===== config.mk =====
export PLATFORM = asap7
export DESIGN_NAME = inst_fetch
export DESIGN_NICKNAME = d
export VERILOG_FILES = /design/src/rtl/fetch_pkg.sv /design/src/rtl/sat_counter.sv /design/src/rtl/inst_fetch.sv
export SDC_FILE = /design/constraint.sdc
export NUM_CORES = 1
export LEC_CHECK = 0
export BUFFER_PORTS_ARGS = -buffer_cell BUFx2_ASAP7_75t_R
export CAP_MARGIN = 0
export CORE_MARGIN = 1
export CORE_UTILIZATION = 58
export CORNER = TC
export DETAILED_ROUTE_END_ITERATION = 6
export GPL_TIMING_DRIVEN = 1
export PLACE_DENSITY_LB_ADDON = 0.2
export SETUP_SLACK_MARGIN = 2.0
export SYNTH_ARGS = -nofsm -noshare
export SYNTH_HDL_FRONTEND = slang
export SYNTH_SLANG_ARGS = --single-unit

===== constraint.sdc =====
# times in ps, capacitances in fF
create_clock -name Clk -period 490 [get_ports Clk]
set_input_delay 73.5 -clock Clk [delete_from_list [all_inputs] [get_ports Clk]]
set_output_delay 73.5 -clock Clk [all_outputs]
set_load 2 [all_outputs]

===== src/rtl/fetch_pkg.sv =====
// Shared fetch definitions: default widths, the PC type and the fetch FSM
// state encoding. The lookup table and the instruction ROM use the same
// package, so branch targets and ROM addresses always have the same width.
package fetch_pkg;

    localparam int PC_W  = 10;
    localparam int CNT_W = 16;

    typedef logic [PC_W-1:0] pc_t;

    typedef enum logic [1:0] {
        IDLE = 2'd0,
        RUN  = 2'd1,
        DONE = 2'd2
    } fetch_state_t;

endpackage


===== src/rtl/sat_counter.sv =====
// Saturating up-counter with a synchronous clear and a count enable.
// Reset is synchronous and active-low. Clear takes priority over enable.
// Once the counter reaches all-ones it holds there until it is cleared.
module sat_counter #(
    parameter int W = 16
) (
    input  logic         clk,
    input  logic         rst_ni,
    input  logic         clr_i,
    input  logic         en_i,
    output logic [W-1:0] count_o
);

    logic [W-1:0] count_q;
    logic [W-1:0] count_d;

    // Next count: clear first, otherwise increment unless saturated.
    always_comb begin
        count_d = count_q;
        if (clr_i) begin
            count_d = '0;
        end else if (en_i && (count_q != {W{1'b1}})) begin
            count_d = count_q + 1'b1;
        end
    end

    // Count register with synchronous active-low reset.
    always_ff @(posedge clk) begin
        if (!rst_ni) begin
            count_q <= '0;
        end else begin
            count_q <= count_d;
        end
    end

    assign count_o = count_q;

endmodule


===== src/rtl/inst_fetch.sv =====
// Program counter and fetch sequencer. It runs an IDLE/RUN/DONE handshake,
// takes absolute branch targets from the external lookup table, and counts
// the RUN cycles that were not stalled.
// Priority inside RUN is Stall > Halt > BranchAbs > increment.
// Optional macro FETCH_BRANCH_CNT_EN adds a BranchCount output. That output
// counts the taken branches that were neither stalled nor overridden by Halt.
module inst_fetch #(
    parameter int                  PC_W     = fetch_pkg::PC_W,
    parameter logic [PC_W-1:0]     START_PC = '0,
    parameter int                  CNT_W    = fetch_pkg::CNT_W
) (
    input  logic             Clk,
    input  logic             Reset,
    input  logic             Start,
    input  logic             Stall,
    input  logic             Halt,
    input  logic             BranchAbs,
    input  logic [PC_W-1:0]  Target,
    output logic [PC_W-1:0]  ProgCounter,
    output logic             Running,
    output logic             Done,
    output logic [CNT_W-1:0] InstCount
`ifdef FETCH_BRANCH_CNT_EN
    ,
    output logic [CNT_W-1:0] BranchCount
`endif
);

    import fetch_pkg::*;

    fetch_state_t    state_q;
    fetch_state_t    state_d;
    logic [PC_W-1:0] pc_q;
    logic [PC_W-1:0] pc_d;
    logic            running_q;
    logic            done_q;

    // A Start seen in IDLE begins a fresh run, so it clears the counters.
    logic run_start;
    // Only RUN cycles without a stall retire a fetch.
    logic retire;

    assign run_start = (state_q == IDLE) && Start;
    assign retire    = (state_q == RUN) && !Stall;

    // Next state and next PC. The PC is parked at START_PC outside a run,
    // except in DONE, where it keeps pointing at the halt instruction.
    always_comb begin
        state_d = state_q;
        pc_d    = pc_q;
        unique case (state_q)
            IDLE: begin
                pc_d = START_PC;
                if (Start) begin
                    state_d = RUN;
                end
            end
            RUN: begin
                if (!Stall) begin
                    if (Halt) begin
                        state_d = DONE;
                    end else if (BranchAbs) begin
                        pc_d = Target;
                    end else begin
                        pc_d = pc_q + 1'b1;
                    end
                end
            end
            DONE: begin
                // Wait for Start to fall, so that a held Start cannot
                // restart the run. A restart has to pass through IDLE.
                if (!Start) begin
                    state_d = IDLE;
                    pc_d    = START_PC;
                end
            end
            default: begin
                state_d = IDLE;
                pc_d    = START_PC;
            end
        endcase
    end

    // State, PC and registered status decodes, with synchronous active-low reset.
    always_ff @(posedge Clk) begin
        if (!Reset) begin
            state_q   <= IDLE;
            pc_q      <= START_PC;
            running_q <= 1'b0;
            done_q    <= 1'b0;
        end else begin
            state_q   <= state_d;
            pc_q      <= pc_d;
            running_q <= (state_d == RUN);
            done_q    <= (state_d == DONE);
        end
    end

    sat_counter #(.W(CNT_W)) u_inst_cnt (
        .clk     (Clk),
        .rst_ni  (Reset),
        .clr_i   (run_start),
        .en_i    (retire),
        .count_o (InstCount)
    );

`ifdef FETCH_BRANCH_CNT_EN
    sat_counter #(.W(CNT_W)) u_branch_cnt (
        .clk     (Clk),
        .rst_ni  (Reset),
        .clr_i   (run_start),
        .en_i    (retire && !Halt && BranchAbs),
        .count_o (BranchCount)
    );
`endif

    assign ProgCounter = pc_q;
    assign Running     = running_q;
    assign Done        = done_q;

endmodule


==> results of run 1 <==
==> flip-flops by register name (all words and copies together), names as in the netlist <==
name and count:
u_inst_cnt.count_o 16, state_q 1, ProgCounter 10, Running 1
==> logic make-up after synthesis <==
family | count (synthesis) | share of synthesized area
xor+xnor | 5 | 0.0348
simple gates | 78 | 0.317
buf+inv | 41 | 0.0930
flops | 28 | 0.354
compound gates | 42 | 0.201
==> metal layers <==
| layer | vias to the layer above | routed length [µm] | global-route usage |
|---|---|---|---|
| M6 | 0 | 0 | 0 |
| M5 | 0 | 24 | 0.0340 |
| M2 | 958 | 169 | 0.168 |
| M3 | 100 | 231 | 0.179 |
| M7 | - | 0 | 0 |
| M1 | 749 | - | - |
| M4 | 26 | 32 | 0.0232 |
==> Yosys cell counts <==
library cell / instances / area (µm²)
AND2x2: 9 / 0.787
AND2x4: 1 / 0.146
AND3x1: 13 / 1.14
AND3x2: 1 / 0.102
AND4x1: 2 / 0.204
AND5x1: 1 / 0.117
AO21x1: 12 / 1.05
AO221x1: 2 / 0.292
AO22x1: 2 / 0.262
AO32x1: 5 / 0.583
AOI21x1: 1 / 0.117
BUFx2: 7 / 0.510
BUFx3: 1 / 0.0875
BUFx6f: 1 / 0.146
DFFHQNx1: 28 / 8.16
INVx1: 32 / 1.40
NAND2x1: 14 / 1.22
NOR2x1: 7 / 0.612
NOR3x1: 1 / 0.160
OA211x2: 7 / 0.816
OA21x2: 7 / 0.714
OA31x2: 1 / 0.219
OAI21x1: 5 / 0.583
OR2x2: 3 / 0.262
OR3x1: 10 / 0.875
OR4x1: 13 / 1.33
OR5x1: 3 / 0.350
XNOR2x2: 5 / 0.802
==> cell usage in the layout, fill, tap and decap left out <==
cell type | netlist | routed
AO22x1 | 2 | 2
AO221x1 | 2 | 2
AND5x1 | 1 | 1
OR3x1 | 10 | 10
AND3x2 | 1 | 1
BUFx4f | 0 | 1
OR5x1 | 3 | 3
BUFx2 | 7 | 46
OR4x1 | 13 | 13
INVx1 | 32 | 32
AO32x1 | 5 | 5
XNOR2x2 | 5 | 5
AND3x1 | 13 | 13
DFFHQNx1 | 28 | 28
AO21x1 | 12 | 12
OA211x2 | 7 | 7
AOI21x1 | 1 | 1
OR2x2 | 3 | 3
NOR3x1 | 1 | 1
OA31x2 | 1 | 1
AND4x1 | 2 | 2
AND2x4 | 1 | 1
NOR2x1 | 7 | 7
OA21x2 | 7 | 7
OAI21x1 | 5 | 5
AND2x2 | 9 | 9
NAND2x1 | 14 | 14
==> final cells by class <==
cell class / count / area, µm² / share of cell area
Clock buffer: 4 / 0.335 / 0.0124
Inverter: 32 / 1.40 / 0.0516
Multi-Input combinational cell: 125 / 12.7 / 0.470
Sequential cell: 28 / 8.16 / 0.301
Tap cell: 46 / 1.34 / 0.0495
Timing Repair Buffer: 43 / 3.13 / 0.116
==> power by group through the flow <==
stage	clock, mW	sequential [mW]	combinational [mW]
after floorplan	0	0.0721	0.00984
after global placement	0	0.0724	0.0127
after detailed placement	0	0.0725	0.0130
after CTS	0.0311	0.0693	0.0130
after global routing	0.0320	0.0694	0.0137
final	0.0308	0.0693	0.0130
==> final timing paths <==
check | end | cells past startpoint | slack (ps) | start
max reg2reg | u_inst_cnt.count_o[15] | 5 | 160 | u_inst_cnt.count_o[0]
min reg2reg | u_inst_cnt.count_o[15] | 1 | 58 | u_inst_cnt.count_o[15]
min | Running | 2 | 51 | Reset
max | u_inst_cnt.count_o[15] | 5 | 160 | u_inst_cnt.count_o[0]
==> flow_summary.toml, run 1 <==
[final_layout]
fillCellCount = 226
design_area_um2 = 27.1
area_growth_pct = 17.6
drive_gt1_frac = 0.349
final_cells = 278
nets = 249
utilization = 0.697
diodes = 0

[floorplan]
dieWidth_um = 8.30
std_cell_rows = 23
initial_utilization = 0.593
dieArea_um2 = 69.0
core-area_um2 = 38.9
io_pins = 44
die_y_um = 8.30

[setup_path]
crit_path_start_kind = "flop"
criticalPathCategory = "flop to flop"
cp_cell_sequence = "OR4x1, OR4x1, OR5x1, OR3x1, AOI21x1"
cp_max_fo = 10
crit_buf_inv = 0
critical-path-max-stage-delay_ps = 78
worst_ep_required_time_ps = 528
worst_path_max_delay_cell = "DFFHQNx1"
crit_path_end_kind = "flop"
crit_top_cell = "OR4x1"
arrival_ps = 368
crit_family = "simple AND/OR/NAND/NOR gates"

[grt]
grt_max_degree = 17
grt_pass1_wl_um = 752
grt_pass1_vias = 1795
track_usage = 0.0831
grt_overflow = 0

[synthesis]
yosysSeqAreaShare = 0.354
synth.cell_area_um2 = 23.1
synth_cells = 194
synth_seq_cells = 28
yosysWarnings = 1
synth_nets = 210
syn_area_per_cell_um2 = 0.119
ys_types = 28

[cts]
numClockSinks = 28
cts_buffers = 3
postCtsSetupBuffers = 0
htree_levels = 1
clk_latency_ps = 53
cts_max_path_buffers = 2
clkTransAtPathRegs_ps = 49
cts_tree = "done"
cts_resized = 0
cts-root-buf = "BUFx2"
hold_buffers = 0

[placed_design]
dp.cells = 274
place_ws_ps = 171
globalplace.congestion = 0.502
io_buffers = 43
placed_area_um2 = 26.8
dp_hpwl_um = 352

[sta]
setup_ws_ps = 160
worstMarginPinSlew_ps = 88.5
worst_clock_skew_ps = 6.13
finalSetupViolCount = 0
fin_crit_sh = 0.673
rsz0062_at_grt = "no"
max_freq_ghz = 3.03
finalCriticalPeriod_ps = 330
relSlewSlack = 0.723
hold_viol = 0
maxSlewViolCount = 0
finalSetupTns_ps = 0
whs_ps = 50.5

[power]
powerDensity_mw_per_mm2 = 4170
p_int_mw = 0.0839
comb_power_share = 0.115
p_sw_frac = 0.258
power_leakage_nw = 25.2
pwr-share-clk = 0.273
ir_drop_v = 0.00173
finalPower_mw = 0.113
p_seq_frac = 0.613
p_sw_mw = 0.0291

[run]
drv_cap = 0

[drt]
drt-pass1-iter-count = 2
via_count = 1833
wl_um = 457
drc = 0
drt_iter0_markers = 28
drt-wirelength-per-cell_um = 1.64
via_per_inst = 6.59
ant_nets = 0

[outcome]
outcome = "completed"

[min_path]
hold_class = "primary input to flop"
Power figures use the tool's default switching activity.
==> run 2, diff against run 1 <==
- CORE_UTILIZATION: 58 -> 49
- clock period: 490 -> 271 ps (I/O delays scaled with it)
==> run 2 against run 1 <==
The flow now finishes with violations (negative setup slack); design area is 9.5% higher; non-clock buffer count is 28 higher; sequential share of layout area is 2.6 points lower; flip-flop and latch count unchanged; sequential power increased by 79%; clock power grew 76%.
==> flow_summary.toml, run 2 (synthesis results as in run 1) <==
[grt]
grt_overflow = 0
gr-usage-m4 = 0.0338
use_m3 = 0.143
use_m2 = 0.166
grt_pass1_vias = 1872
track_usage = 0.0752
grt_pass1_wl_um = 770
grt_max_degree = 17
busiest_layer = "M2"

[cts]
cts-root-buf = "BUFx2"
clkTransAtPathRegs_ps = 45
clk_latency_ps = 52
cts_tree = "done"
numClockSinks = 28
cts_max_path_buffers = 2
htree_levels = 1
hold_buffers = 0
cts_buffers = 3

[final_layout]
final_cells = 310
area_growth_pct = 28.8
diodes = 0
final_common_cell = "BUFx2"
final_cell_mix = "46 x BUFx2, 32 x INVx1, 28 x DFFHQNx1, 28 x BUFx3, 14 x NAND2x1"
drive_gt1_frac = 0.419
nets = 277
largest_reg_flops = 16

[setup_path]
crit_path_end_kind = "flop"
arrival_ps = 315
crit_path_start_kind = "flop"
cp_max_fo = 7
worst_ep_required_time_ps = 313
crit_buf_inv = 1
crit_family = "simple AND/OR/NAND/NOR gates"
criticalPathCategory = "flop to flop"
r2r_start = "u_inst_cnt.count_o[3]"
startpoint = "u_inst_cnt.count_o[3]"
critical-path-max-stage-delay_ps = 62
worst_path_max_delay_cell = "DFFHQNx1"
crit_top_cell = "OR4x1"
cp_cell_sequence = "OR4x1, OR4x1, BUFx3, OR4x1, XNOR2x2, AND2x2"

[drt]
ant_nets = 0
drt-wirelength-per-cell_um = 1.50
via_per_inst = 6.33
wl_um = 465
via_count = 1963
drt_iter0_markers = 29
drt-pass1-iter-count = 2
drc = 0

[outcome]
outcome = "complete, but fails checks"
failed_checks = "negative setup slack"

[sta]
relSlewSlack = 0.725
finalCriticalPeriod_ps = 273
rsz0062_at_grt = "yes"
fin_crit_sh = 1.01
worst_clock_skew_ps = 4.77
worstMarginPinSlew_ps = 88.1
finalSetupViolCount = 2
hold_viol = 0
setup_ws_ps = -1.65
maxSlewViolCount = 0
max_freq_ghz = 3.67

[floorplan]
dieArea_um2 = 78.5
dieWidth_um = 8.86
initial_utilization = 0.502
std_cell_rows = 25
io_pins = 44
core-area_um2 = 45.9
die_y_um = 8.86

[placed_design]
globalplace.congestion = 0.514
dp_hpwl_um = 369
place_ws_ps = -1.82
io_buffers = 43
dp.cells = 303

[power]
powerDensity_mw_per_mm2 = 6950
ir_drop_v = 0.00243
power_leakage_nw = 30.6

[min_path]
hold_class = "primary input to flop"
hp-start = "Reset"

[run]
drv_cap = 0
-- run 2: cell count changes in the layout (fill, tap and decap cells not counted), sizes merged --
| cell | previous run | this run |
|---|---|---|
| BUF | 47 | 75 |
-- run 2: worst paths after layout --
| check | cells after the start | endpoint | slack (ps) |
|---|---|---|---|
| worst min register to register | 1 | u_inst_cnt.count_o[15] | 57 |
| worst max register to register | 6 | u_inst_cnt.count_o[9] | -2 |
| worst max-delay path | 6 | u_inst_cnt.count_o[9] | -2 |
| worst min-delay path | 2 | Running | 20 |
-- run 2: power breakdown --
| part | leakage (nW) | internal, mW | total [mW] | switching [mW] |
|---|---|---|---|---|
| combinational | 24.1 | 0.0131 | 0.0278 | 0.0147 |
| sequential | 6.14 | 0.123 | 0.124 | 0.00133 |
| clock | 0.341 | 0.0182 | 0.0542 | 0.0359 |
-- run 2: cell type report --
class / count / area [µm²]
flip-flops and latches: 28 / 8.16
clock buffers: 4 / 0.335
multi-input cells: 125 / 12.7
repair buffers: 71 / 5.58
well taps: 50 / 1.46
fillers: 277 / 16.2
inverters: 32 / 1.40
-- run 2: layer usage --
layer | wire length (µm) | up-vias
M6 | 0 | 0
M7 | 0 | -
M4 | 44 | 32
M1 | - | 805
M2 | 177 | 1029
M5 | 21 | 0
M3 | 222 | 97
-- run 2: what timing repair did --
action / in CTS / in global routing
setup buffers: 2 / 1
cloned: 0 / 0
gates resized for setup: 0 / 0
pin swaps: 3 / 4
setup endpoints to repair: 5 / 7
-- run 2: stage by stage --
stage | total power [mW] | TNS, ps | hold slack [ps] | utilization | area (µm²)
final | 0.206 | -1.79 | 19.7 | 0.646 | 29.7
after global routing | 0.212 | -32.6 | 17.2 | 0.646 | 29.7
after CTS | 0.208 | -0.822 | 17.6 | 0.644 | 29.6
after detailed placement | 0.158 | -2.17 | 58.1 | 0.633 | 29.1
after global placement | 0.157 | 0 | 57.6 | 0.633 | 29.1
after floorplan | 0.148 | -64.3 | 54.0 | - | 23.1
